### src/rtl/mycpu_pkg.sv
`default_nettype none
// ============================================================================
// Module      : mycpu_pkg
// Description : Shared CPU definitions. Holds the datapath widths, the PC-select
//               encoding used by both the control unit and pc_ir, and a
//               helper that extracts the sign-extended branch offset from an
//               instruction word.
// Revision    : 1.0 - initial release
// ============================================================================
package mycpu_pkg;

  localparam int PC_W   = 16;
  localparam int IR_W   = 16;
  localparam int ICNT_W = 32;

  // PC next-state select driven by the control unit.
  typedef enum logic [1:0] {
    PS_HOLD   = 2'b00,
    PS_INC    = 2'b01,
    PS_BRANCH = 2'b10,
    PS_JUMP   = 2'b11
  } pc_sel_t;

  // Branch offset is the 6-bit two's-complement field {ir[8:6], ir[2:0]},
  // sign-extended to PC width (range -32..+31).
  function automatic logic [PC_W-1:0] branch_offset(input logic [IR_W-1:0] ir);
    return {{(PC_W-6){ir[8]}}, ir[8:6], ir[2:0]};
  endfunction

endpackage : mycpu_pkg
`default_nettype wire

### src/rtl/pc_ir.sv
`default_nettype none
// ============================================================================
// Module      : pc_ir
// Description : Program counter, instruction register and fetch counter.
//               PC update, IR load and fetch counting are independent and
//               each takes effect on the next rising clock edge. All outputs
//               come straight from registers.
// Ports       : clk            - clock, rising edge active
//               rst_n          - asynchronous active-low reset
//               ps_in          - PC select (hold / increment / branch / jump)
//               il_in          - instruction load enable
//               imem_data_in   - instruction word at pc_out
//               a_in           - A-bus value, jump target
//               icount_clr_in  - synchronous fetch-counter clear
//               pc_out         - current PC / instruction memory address
//               ir_out         - instruction register
//               ir_valid_out   - an instruction has been loaded since reset
//               icount_out     - fetch count since reset or clear
// Revision    : 1.0 - initial release
// ============================================================================
module pc_ir
  import mycpu_pkg::*;
#(
  parameter logic [PC_W-1:0] RESET_PC = 16'h0000
) (
  input  logic              clk,
  input  logic              rst_n,
  input  logic [1:0]        ps_in,
  input  logic              il_in,
  input  logic [IR_W-1:0]   imem_data_in,
  input  logic [PC_W-1:0]   a_in,
  input  logic              icount_clr_in,
  output logic [PC_W-1:0]   pc_out,
  output logic [IR_W-1:0]   ir_out,
  output logic              ir_valid_out,
  output logic [ICNT_W-1:0] icount_out
);

  pc_sel_t           w_sel;
  logic [PC_W-1:0]   r_pc;
  logic [IR_W-1:0]   r_ir;
  logic              r_ir_valid;
  logic [ICNT_W-1:0] r_icount;

  assign w_sel = pc_sel_t'(ps_in);

  always_ff @(posedge clk or negedge rst_n) begin
    if (!rst_n) begin
      r_pc       <= RESET_PC;
      r_ir       <= '0;
      r_ir_valid <= 1'b0;
      r_icount   <= '0;
    end else begin
      // Branch offset comes from the IR currently held, so a simultaneous
      // instruction load does not affect the branch target this edge.
      unique case (w_sel)
        PS_HOLD:   r_pc <= r_pc;
        PS_INC:    r_pc <= r_pc + 1'b1;
        PS_BRANCH: r_pc <= r_pc + branch_offset(r_ir);
        PS_JUMP:   r_pc <= a_in;
        default:   r_pc <= r_pc;
      endcase

      if (il_in) begin
        r_ir       <= imem_data_in;
        r_ir_valid <= 1'b1;
      end

      // Clear wins over a simultaneous fetch; the counter wraps freely.
      if (icount_clr_in) begin
        r_icount <= '0;
      end else if (il_in) begin
        r_icount <= r_icount + 1'b1;
      end
    end
  end

  assign pc_out       = r_pc;
  assign ir_out       = r_ir;
  assign ir_valid_out = r_ir_valid;
  assign icount_out   = r_icount;

endmodule : pc_ir
`default_nettype wire

### config.mk
export PLATFORM = ihp-sg13g2
export DESIGN_NAME = pc_ir
export DESIGN_NICKNAME = d
export VERILOG_FILES = /design/src/rtl/mycpu_pkg.sv /design/src/rtl/pc_ir.sv
export SDC_FILE = /design/constraint.sdc
export NUM_CORES = 1
export LEC_CHECK = 0
export BUFFER_PORTS_ARGS = -buffer_cell sg13g2_buf_2
export CAP_MARGIN = 20
export CORE_AREA = 24 24 146 180
export CTS_CLUSTER_SIZE = 7
export DETAILED_ROUTE_END_ITERATION = 16
export DIE_AREA = 0 0 170 204
export PLACE_DENSITY_LB_ADDON = 0.3
export SLEW_MARGIN = 20
export SYNTH_ARGS = -nofsm -noshare
export SYNTH_HDL_FRONTEND = slang
export SYNTH_SLANG_ARGS = --single-unit
### constraint.sdc
create_clock -name clk -period 2.5 [get_ports clk]
set_clock_uncertainty 0.15 [all_clocks]
set_input_delay 0.125 -clock clk [delete_from_list [all_inputs] [get_ports clk]]
set_output_delay 0.125 -clock clk [all_outputs]
set_load 0.01 [all_outputs]
* Yosys cells after proc, flatten, opt, wreduce, memory -nomap -nowiden
Cells that the tools add are included.
** Operators by class
- Add/sub/neg operators :: 3
- $mul :: 0
- Divide/modulo/power cells :: 0
- $lt $le $gt $ge :: 0
- Equality and inequality tests :: 3
- Shift operators :: 0
- Muxes and demuxes :: 3
- Bitwise logic cells :: 0
- Reductions and logical operators :: 2
** Operators by type and width (number)
- 32-bit 2-to-1 mux :: 2
- 16-bit one-hot mux with 3 select lines :: 1
- 32-bit by 1-bit adder with 32-bit output (second input constant) :: 1
- 16-bit by 1-bit adder with 16-bit output (second input constant) :: 1
- 16-bit adder :: 1
- 2-bit == test (second input constant) :: 2
- 2-bit by 1-bit == test with 1-bit output (second input constant) :: 1
- 2-bit logical NOT :: 1
- 2-bit nonzero test :: 1
** Storage, ports and cells
- Register bits :: 65
- Bits in latches :: 0
- Bits in writable memories :: 0
- ROM bits :: 0
- Bits of input ports :: 38
- Output and inout bits :: 65
- Logic and storage cells :: 15
- Memories kept :: 0

* Depth between registers and ports, before layout
Gate-level depths: netlist of run 1.
- Word-level depth :: 3
- Gate-level depth with buffers :: 14

* Worst setup path after synthesis of run 1
Ideal clock, no wire load.
- Path kind :: register -> register
- From :: register r_icount[0], in the netlist icount_out[0]
- To :: register r_icount[31], in the netlist icount_out[31]
- Data arrival time :: 1.900 ns
- Required time :: 2.230 ns
- Path slack :: 0.330 ns
- Cell stages (with the launch flop) :: 13
- Clock period less this slack :: 2.170 ns
- Path through :: dfrbpq_1 nand4_1 buf_4 nor4_2 and4_1 and3_2 nand4_1 buf_4 nor4_2 and4_2 nand3_1 xor2_1 nor2_2
** On the way
- Longest elaborated chain between the ends :: 3
** Ends and longest elaborated chain
- start, declared :: line pc_ir.sv:43 : logic [ICNT_W-1:0] r_icount;
- start signal, assigned :: line pc_ir.sv:73 : r_icount <= r_icount + 1'b1;
- 32-bit by 1-bit adder with 32-bit output :: line pc_ir.sv:73
- 32-bit 2-to-1 mux :: line pc_ir.sv:72 : end else if (il_in) begin
- 32-bit 2-to-1 mux :: line pc_ir.sv:70 : if (icount_clr_in) begin
Every way passes these cells. The select of a mux whose other input is x is not followed.
A chain may end at the register's enable or synchronous reset.

* Worst setup path in the final report of run 1
- From :: input port il_in
- To :: register r_icount[31], in the netlist icount_out[31]
** On the way
- Longest elaborated chain between the ends :: 1
** Ends and longest elaborated chain
- start, declared :: line pc_ir.sv:29 : input logic il_in,
- 2-bit nonzero test (no source line)
Every way passes these cells.

==> summary.txt, run 1 <==
Run status
  – Status: finished with violations
  – Failing checks: fanout limit

Global route
  – First-pass GRT wire length: 26200 µm
  – Tot GR Track Use: 0.0662
  – Initial antenna violation count: 0
  – Maximum number of pins on one net before global-route repair: 17
  – GRT overflow: 0
  – Vias in the first global route: around 3900

Synthesis
  – Mapped Area: 7300 µm²
  – Syn Nets: 512
  – Post-synthesis cell type count: 34
  – YS warnings: 1
  – Ys flop type: dfrbpq_1
  – Average cell area after synthesis: 15.4 µm²
  – Synth Register Bits: 65
  – Mapped Cells: 474
  – Seq/Total Area, Yosys: 0.436

Cells and area
  – Nets@finish: 681
  – Most frequent cells in the layout: 102 x buf_2, 65 x dfrbpq_1, 63 x nor2_1
  – Ratio of cells with drive above 1 in the final layout: 0.194
  – ANT cells: 0
  – Most common cell after layout, fill and taps aside: buf_2
  – Area growth syn-to-layout: 32.2%
  – Post-layout util: 0.524

Timing
  – Hold violation count in the final report: 0
  – Min cycle time layout: ~2.4 ns
  – Final Max Slew Viols: 0
  – Max-fanout violation count: 1
  – Slew @ Worst Pin: 0.314 ns
  – Rel. slew slack: 0.875
  – Setup-failing EPs final: 0
  – Post-route setup TNS: 0 ns
  – Period utilisation layout: 0.942
  – Hold_ws: 0.0286 ns
  – Fmax: 424 MHz
  – RSZ-0062 raised after global routing: no

Power
  – Sw Ratio: 0.236
  – P_int: ~2.8 mW
  – Clock power share: 0.372
  – Combinational group share of total power: 0.185
  – Sw power: 868 µW
  – Leak: 611 nW
  – Cell Pwr Density: approximately 380 nW/µm²
  – Peak supply drop: ~4.8 mV
  – Register share of total power: 0.443
  – Pwr Total: 3.68 mW

Clocking
  – Clk buf depth: 2
  – CTS buffer count: 17
  – CTS tree: built
  – CTS root buf: buf_8
  – Clk slew on worst S/H paths: 0.03 ns
  – Clock tree sinks: 65
  – Skew-Pair Late Insertion Delay: 0.30 ns
  – H-tree depth: 4

Floorplan
  – Tap Cells: 0
  – Die height: 204 µm
  – Die area: 34700 µm²
  – Rows: 40
  – Initial Util: 0.396
  – Die Width: 170 µm
  – IO Pins: between 100 and 150
  – Core area: 18400 µm²

Routing
  – Antenna violation net count after detailed routing: 0
  – 1st-iter DRT viols: between 200 and 250
  – Via Count: between 3000 and 4000
  – Vias/cell: 5.89
  – Total iterations of the first detailed-routing run: 4
  – Metal2 wire length: 9410 µm
  – Final WL: 16800 µm
  – DR WL Metal3: 7040 µm
  – Routed WL per cell: 25.7 µm
  – DRC viols: 0
  – Metal4 WL post-DR: 379 µm

Place
  – RePlAce Congestion: between 0.5 and 0.6
  – Detailed Place HPWL: 13100 µm
  – IO buf count: 102

Hold path
  – Hold Path Class: input port to flip-flop

Setup path
  – Worst EP arrival: 2.38 ns
  – Crit start category: input port
  – CP endpoint kind: flip-flop
  – Critical path class: input port to flip-flop
  – Critical Path RT: 2.53 ns
  – Critical Path Fanout Max: 6

Run
  – Max-cap violations: 0
-- area by class of cell --
class                      instances  area, µm²
inverter                          24        131
fill                            1065       8780
multi-input combinational        351       3670
sequential                        65       3180
timing repair buffer             184       1840
clock buffer                      17        749
clock inverter                    15       81.6
-- state kept, by name, summed over array words and instances (netlist names) --
| signal | flops |
|---|---|
| ir_out | 16 |
| icount_out | 32 |
| pc_out | 16 |
| ir_valid_out | 1 |
-- synth_stat cells (15+ instances only) --
cell type	number	share of area
a221oi_1	20	0.040
a21oi_1	15	0.019
xor2_1	15	0.030
nor2_1	63	0.063
xnor2_1	25	0.050
nand2_1	45	0.045
nand4_1	17	0.025
dfrbpq_1	65	0.44
o21ai_1	35	0.044
mux2_1	17	0.042
nor3_1	16	0.020
buf_1	24	0.024
inv_1	24	0.018
-- power groups by stage --
stage                     registers [mW]  logic (mW)  clock network [mW]
after global placement              1.64       0.627                   0
after floorplan                     1.62       0.435                   0
final                               1.63       0.681                1.37
after global routing                1.65       0.755                1.44
after CTS                           1.63       0.677                1.40
after detailed placement            1.64       0.641                   0
-- what timing repair did --
action | CTS | global route
setup buffers | 0 | 0
setup endpoints to repair | 0 | 2
hold buffers | 35 | 0
endpoints found under the hold margin | 41 | 0
gates resized for setup | 0 | 1
-- cells by family (layout without fill, tap and decap cells) --
family,Yosys count,in the layout,share of synthesized area
AO/OA/AOI/OAI,85,85,0.126
XOR/XNOR,40,40,0.0795
buffers and inverters,58,240,0.0624
flip-flops,65,65,0.436
multiplexers,17,17,0.0423
AND/OR/NAND/NOR,209,209,0.254
-- per-layer routing --
layer / global-route usage / share of wire
Metal3: 0.0990 / 0.42
Metal2: 0.172 / 0.56
Metal4: 0.00141 / 0.023
Metal5: 0 / 0
-- critical path, cell delays in order --
cell and delay (ns):
dlygate4sd3_1 0.34, buf_2 0.11, nand4_1 0.18, nor4_2 0.24, and4_1 0.24, and3_2 0.17, nand4_1 0.19, nor4_2 0.24
and4_2 0.25, nand3_1 0.10, xor2_1 0.12, nor2_2 0.06
-- through the flow --
step	instances	area [µm²]	setup slack, ns
floorplan	474	7300	0.330
global placement	589	8240	0.261
detailed placement	589	8240	0.207
CTS	656	9640	0.179
global route	656	9650	0.0322
finish	656	9650	0.144
-- path summary, 6_finish.rpt --
check | endpoint | slack (ns) | start | cells after the start
max | icount_out[31] | 0.14 | il_in | 12
min | pc_out[15] | 0.03 | ps_in[0] | 4
max reg2reg | icount_out[31] | 0.18 | icount_out[0] | 10
min reg2reg | ir_valid_out | 0.15 | ir_valid_out | 1
max in group asynchronous | ir_out[12] | 1.22 | rst_n | 5
min in group asynchronous | icount_out[30] | 0.27 | rst_n | 2
No activity file was read; power rests on OpenSTA's default activity.
==> run 2: changes to the inputs <==
--- a/config.mk
+++ b/config.mk
@@ -5,12 +5,14 @@
 export SDC_FILE = /design/constraint.sdc
 export NUM_CORES = 1
 export LEC_CHECK = 0
+export ABC_AREA = 1
 export BUFFER_PORTS_ARGS = -buffer_cell sg13g2_buf_2
 export CAP_MARGIN = 20
-export CORE_AREA = 24 24 146 180
+export CORE_AREA = 24 24 137 168
+export CTS_CLUSTER_DIAMETER = 50
 export CTS_CLUSTER_SIZE = 7
 export DETAILED_ROUTE_END_ITERATION = 16
-export DIE_AREA = 0 0 170 204
+export DIE_AREA = 0 0 161 192
 export PLACE_DENSITY_LB_ADDON = 0.3
 export SLEW_MARGIN = 20
 export SYNTH_ARGS = -nofsm -noshare
==> summary.txt, run 2 <==
Run status
  – Status: finished with violations
  – Failing checks: fanout limit

Routing
  – DRC viols: 0
  – 1st-iter DRT viols: 156
  – Antenna violation net count after detailed routing: 0
  – Via Count: 3342
  – Final WL: 15100 µm
  – Vias/cell: 5.42
  – Total iterations of the first detailed-routing run: 4
  – Routed WL per cell: roughly 24 µm

Power
  – Leak: between 400 and 500 nW
  – Sw Ratio: 0.220
  – Peak supply drop: between 4 and 5 mV
  – Combinational group share of total power: 0.170
  – Sw power: 796 µW
  – P_int: 2.82 mW
  – Clock power share: 0.376
  – Register share of total power: 0.454
  – Cell Pwr Density: 408 nW/µm²

Global route
  – Vias in the first global route: about 3400
  – Tot GR Track Use: 0.0674
  – Maximum number of pins on one net before global-route repair: 17
  – GRT overflow: 0
  – Initial antenna violation count: 0
  – First-pass GRT wire length: 23200 µm

Synthesis
  – YS warnings: 1
  – Mapped Area: 6240 µm²
  – Top-area cell type share of the netlist area: 0.510
  – Syn Nets: 447
  – Leading area contributor after synthesis: dfrbpq_1
  – Area contributors post-synth: dfrbpq_1 51%, nand2_1 7.3%, nor2_1 5.3%, nor3_1 4.5%, o21ai_1 4.5%
  – Average cell area after synthesis: 15.3 µm²
  – Post-synthesis cell type count: 23
  – Ys flop type: dfrbpq_1
  – Seq/Total Area, Yosys: 0.510
  – Mapped Cells: 409
  – Most frequent cell after synthesis: dfrbpq_1
  – Synth Register Bits: 65
  – Commonest cells post-synth: 65 x dfrbpq_1, 63 x nand2_1, 47 x inv_1, 46 x nor2_1

Setup path
  – Reg2reg path depth: 20
  – Critical path class: flip-flop to flip-flop
  – CP Cell Sequence: nand3_1, nor2b_2, nand4_1, nor2_2, nand2_2, nor2b_2, nand3_1, nor3_2, nand4_1, nor3_2, nand2_2, nor2b_2, nand2_2, nor3_2, nand3_1, nor3_2, buf_2, nand3_1, nand2_1, nor2b_2
  – Critical Path Fanout Max: 4
  – Crit start category: flip-flop
  – RR Startpoint: icount_out[2]
  – Reg2reg end: icount_out[29]
  – CP Buf/Inv Count: 1
  – Critical Path RT: 2.53 ns
  – Critical-path top delay cell: dfrbpq_2
  – CP endpoint kind: flip-flop
  – Flop2flop setup slack: 0.009 ns
  – Largest stage delay, worst path: around 0.19 ns
  – Worst EP arrival: 2.52 ns
  – Crit path launch: icount_out[2]
  – Delay-heaviest family, CP: simple AND/OR/NAND/NOR gates

Clocking
  – CTS tree: built
  – Skew-Pair Late Insertion Delay: 0.29 ns
  – Clk slew on worst S/H paths: 0.03 ns
  – CTS buffer count: 17
  – H-tree depth: 4
  – Clk buf depth: 2
  – Clock tree sinks: 65
  – CTS root buf: buf_8

Timing
  – Post-route setup TNS: 0 ns
  – Setup-failing EPs final: 0
  – Min cycle time layout: approximately 2.5 ns
  – Slew @ Worst Pin: 0.284 ns
  – Period utilisation layout: 0.996
  – Final Max Slew Viols: 0
  – RSZ-0062 raised after global routing: yes
  – Rel. slew slack: 0.887
  – Max-fanout violation count: 1
  – Hold violation count in the final report: 0
  – Fmax: 401 MHz

Cells and area
  – Largest register FFs: 32
  – Final instance area: 8890 µm²
  – Area growth syn-to-layout: 42.4%
  – Register area: 3190 µm²
  – Post-layout util: 0.563
  – Fillcell total: between 800 and 900
  – Area of the multi-input gates: 2730 µm²
  – Most common cell after layout, fill and taps aside: buf_2
  – ANT cells: 0
  – Nets@finish: roughly 640
  – Ratio of cells with drive above 1 in the final layout: 0.230
  – Most frequent cells in the layout: 106 x buf_2, 63 x dfrbpq_1, 62 x nand2_1

Floorplan
  – Die height: ~190 µm
  – Core area: 15800 µm²
  – Die Width: 161 µm
  – IO Pins: 103
  – Die area: a little over 30000 µm²
  – Tap Cells: 0
  – Initial Util: 0.396
  – Rows: 37

Hold path
  – Hold depth: 4
  – Hold Path Class: input port to flip-flop
  – Hold EP: pc_out[14]
  – Hold_sp: ps_in[1]

Place
  – IO buf count: 102
  – Placement Cell Area: approximately 7300 µm²
  – Detailed Place HPWL: 11600 µm
  – RePlAce Congestion: 0.563

Run
  – Max-cap violations: 0
-- run 2: cell types whose count changed after synthesis, sizes merged, moves of 9 or more --
cell / previous run / this run
nor2: 64 / 48
and2: 12 / 3
nand4: 17 / 5
xor2: 15 / 6
a221oi: 20 / 0
inv: 24 / 47
nand3: 8 / 25
nand2: 45 / 66
buf: 34 / 12
nor3: 18 / 35
xnor2: 25 / 12
-- run 2: final cells by class --
cell class / instances / area share
clock inverters: 15 / 0.00919
multi-input cells: 285 / 0.307
clock buffers: 17 / 0.0843
inverters: 47 / 0.0290
flip-flops and latches: 65 / 0.359
repair buffers: 188 / 0.212
-- run 2: cells by family after synthesis --
group	synth area share
simple gates	0.269
xor+xnor	0.0419
buf+inv	0.0549
compound gates	0.0828
mux	0.0407
flops	0.510
-- run 2: what timing repair did --
| action | in CTS | in global routing |
|---|---|---|
| hold endpoints to repair | 43 | 0 |
| setup buffers | 6 | 12 |
| hold buffers | 36 | 0 |
| setup endpoints to repair | 2 | 8 |
| resized for setup | 0 | 7 |
| pin swaps | 3 | 11 |
-- run 2: through the flow --
| step | setup slack, ns | std cells | power (mW) | hold WS [ns] |
|---|---|---|---|---|
| after floorplan | 0.0962 | 409 | 2.00 | 0.0720 |
| after global placement | 0.0451 | 531 | 2.22 | 0.144 |
| after detailed placement | -0.0311 | 531 | 2.23 | 0.134 |
| after CTS | 0.0203 | 605 | 3.65 | 0.0280 |
| after global routing | -0.187 | 617 | 3.78 | 0.0458 |
| final | 0.00891 | 617 | 3.62 | 0.0334 |
-- run 2: worst max path at each step --
| stage | end | slack [ns] | depth (start not counted) |
|---|---|---|---|
| global placement | icount_out[29] | 0.05 | 19 |
| floorplan | icount_out[29] | 0.1 | 19 |
| finish | icount_out[29] | 0.009 | 20 |
| global route | icount_out[29] | -0.19 | 20 |
| CTS | icount_out[29] | 0.02 | 19 |
| detailed placement | icount_out[29] | -0.03 | 19 |
-- run 2: power by group through the flow --
stage	combinational [mW]	sequential, mW	clock (mW)
after global routing	0.682	1.66	1.43
after global placement	0.565	1.65	0
after floorplan	0.339	1.66	0
after detailed placement	0.578	1.66	0
after CTS	0.617	1.65	1.39
final	0.615	1.65	1.36
-- run 2: worst reg2reg max path, stage by stage, from the launching register on --
cell	delay (ns)
dfrbpq_2	0.19
nand3_1	0.11
nor2b_2	0.08
nand4_1	0.15
nor2_2	0.11
nand2_2	0.06
nor2b_2	0.06
nand3_1	0.12
nor3_2	0.12
nand4_1	0.15
nor3_2	0.13
nand2_2	0.08
nor2b_2	0.08
nand2_2	0.08
nor3_2	0.16
nand3_1	0.15
nor3_2	0.13
buf_2	0.12
nand3_1	0.07
nand2_1	0.05
nor2b_2	0.03
-- run 2: per-layer routing --
layer / up-vias / track usage / wire length [µm]
Metal5: - / 0 / 0
Metal4: 0 / 0.00250 / 368
Metal3: 65 / 0.0999 / 6170
Metal2: 1474 / 0.177 / 8560
Metal1: 1803 / - / -
==> run 3: changes to the inputs <==
--- a/config.mk
+++ b/config.mk
@@ -8,11 +8,13 @@
 export ABC_AREA = 1
 export BUFFER_PORTS_ARGS = -buffer_cell sg13g2_buf_2
 export CAP_MARGIN = 20
-export CORE_AREA = 24 24 137 168
+export CELL_PAD_IN_SITES_DETAIL_PLACEMENT = 1
+export CELL_PAD_IN_SITES_GLOBAL_PLACEMENT = 2
+export CORE_AREA = 24 24 149 182
 export CTS_CLUSTER_DIAMETER = 50
 export CTS_CLUSTER_SIZE = 7
 export DETAILED_ROUTE_END_ITERATION = 16
-export DIE_AREA = 0 0 161 192
+export DIE_AREA = 0 0 173 206
 export PLACE_DENSITY_LB_ADDON = 0.3
 export SLEW_MARGIN = 20
 export SYNTH_ARGS = -nofsm -noshare
==> summary.txt, run 3 (synthesized netlist as in run 2, its figures left out) <==
Cells and area
  – Final instance area: 9000 µm²
  – Post-layout util: 0.465
  – Ratio of cells with drive above 1 in the final layout: 0.232
  – Nets@finish: 654
  – Most frequent cells in the layout: 106 x buf_2, 64 x dfrbpq_1, 63 x nand2_1
  – Fillcell total: 1371
  – Largest register FFs: 32
  – ANT cells: 0
  – Area growth syn-to-layout: 44.2%
  – Most common cell after layout, fill and taps aside: buf_2

Floorplan
  – IO Pins: 103
  – Die height: 206 µm
  – Core area: 19300 µm²
  – Initial Util: 0.323
  – Tap Cells: 0
  – Rows: 41
  – Die area: 35600 µm²
  – Die Width: 173 µm

Global route
  – Maximum number of pins on one net before global-route repair: 17
  – GRT overflow: 0
  – First-pass GRT wire length: between 20000 and 30000 µm
  – Vias in the first global route: 3625
  – Initial antenna violation count: 0
  – Metal4 Resource Use GR: 0.00113
  – Metal3 Usage GRT: 0.0900
  – Tot GR Track Use: 0.0645
  – Most Crowded Layer GR: Metal2
  – Metal2 Usage GRT: 0.178

Hold path
  – Hold Path Class: input port to flip-flop

Routing
  – 1st-iter DRT viols: 145
  – Via Count: 3373
  – Routed WL per cell: 26.8 µm
  – Antenna violation net count after detailed routing: 0
  – Vias/cell: 5.36
  – Total iterations of the first detailed-routing run: 4
  – Final WL: 16900 µm
  – DRC viols: 0

Place
  – Place WS: -0.0484 ns
  – IO buf count: 102
  – Placement Cell Area: between 7000 and 8000 µm²
  – RePlAce Congestion: 0.507
  – Detailed Place HPWL: between 10000 and 15000 µm

Timing
  – RSZ-0062 raised after global routing: yes
  – Max-fanout violation count: 1
  – Fmax: slightly above 400 MHz
  – Setup-failing EPs final: 0
  – Min cycle time layout: 2.44 ns
  – Final worst slack: 0.0551 ns
  – Final Max Slew Viols: 0
  – Rel. slew slack: 0.851
  – Period utilisation layout: 0.978
  – Hold_ws: ~0.052 ns
  – Slew @ Worst Pin: 0.374 ns
  – Hold violation count in the final report: 0

Setup path
  – Critical path class: flip-flop to flip-flop
  – Worst EP arrival: 2.47 ns
  – CP endpoint kind: flip-flop
  – Critical Path RT: 2.53 ns
  – Critical Path Fanout Max: 5
  – Crit start category: flip-flop

Clocking
  – CTS tree: built
  – CTS buffer count: 17
  – Skew-Pair Late Insertion Delay: 0.30 ns
  – Clock tree sinks: between 60 and 70
  – H-tree depth: 4
  – CTS root buf: buf_8
  – Clk slew on worst S/H paths: 0.03 ns
  – Clk buf depth: 2

Power
  – Register share of total power: 0.453
  – Combinational group share of total power: 0.170
  – Pwr Total: around 3.6 mW
  – Clock power share: 0.377
  – Sw Ratio: 0.224
  – Cell Pwr Density: 405 nW/µm²
  – Peak supply drop: 5.30 mV
  – P_int: 2.82 mW
  – Sw power: 816 µW
  – Leak: 650 nW

Run
  – Max-cap violations: 0

Run status
  – Failing checks: fanout limit
  – Status: finished with violations
-- run 3: repair_timing --
| action | CTS | global route |
|---|---|---|
| hold buffers | 36 | 0 |
| pin swaps | 5 | 12 |
| gates resized for setup | 0 | 12 |
| setup buffers | 18 | 12 |
| cloned | 0 | 0 |
| endpoints found under the setup margin | 3 | 11 |
| hold endpoints to repair | 44 | 0 |
-- run 3: through the flow --
stage	TNS, ns	std cells
after floorplan	0	409
after global placement	0	533
after detailed placement	-0.0801	533
after CTS	0	619
after global routing	-0.620	629
final	0	629
-- run 3: worst paths after layout --
check | from | end | slack, ns | cells past startpoint
setup / recovery | icount_out[2] | icount_out[29] | 0.06 | 20
hold / removal | ps_in[0] | pc_out[13] | 0.05 | 5
setup reg to reg | icount_out[2] | icount_out[29] | 0.06 | 20
hold reg to reg | ir_out[0] | ir_out[0] | 0.16 | 2
max in group asynchronous | rst_n | icount_out[7] | 1.21 | 5
min in group asynchronous | rst_n | icount_out[27] | 0.28 | 2
-- run 3: power by group through the flow --
stage          registers, mW  logic (mW)  clock network (mW)
6_report                1.65       0.620                1.37
5_1_grt                 1.67       0.698                1.45
4_1_cts                 1.65       0.625                1.40
3_5_place_dp            1.66       0.585                   0
3_3_place_gp            1.66       0.573                   0
2_1_floorplan           1.66       0.339                   0
-- run 3: cell type report --
| type | instances | area, µm² | share of cell area |
|---|---|---|---|
| clock buffer | 17 | 749 | 0.0832 |
| sequential | 65 | 3190 | 0.354 |
| timing repair buffer | 200 | 1980 | 0.220 |
| inverter | 47 | 258 | 0.0286 |
| multi-input combinational | 285 | 2750 | 0.306 |
| clock inverter | 15 | 81.6 | 0.00907 |
-- run 3: routing by layer --
metal / part of all wire / wire length (µm)
Metal2: 0.60 / 10100
Metal3: 0.38 / 6390
Metal4: 0.022 / 369
Metal5: 0 / 0
-- run 3: critical path: stages (launching register included) --
cell	delay [ns]
dfrbpq_2	0.19
nand3_1	0.12
nor2b_2	0.07
nand4_1	0.14
nor2_2	0.10
nand2_2	0.07
nor2b_2	0.06
nand3_1	0.11
nor3_2	0.12
nand4_1	0.13
buf_2	0.11
nor3_2	0.09
nand2_2	0.07
nor2b_2	0.09
nand2_2	0.08
nor3_2	0.09
nand3_1	0.13
nor3_2	0.16
nand2_1	0.11
nand2_1	0.05
nor2b_2	0.09
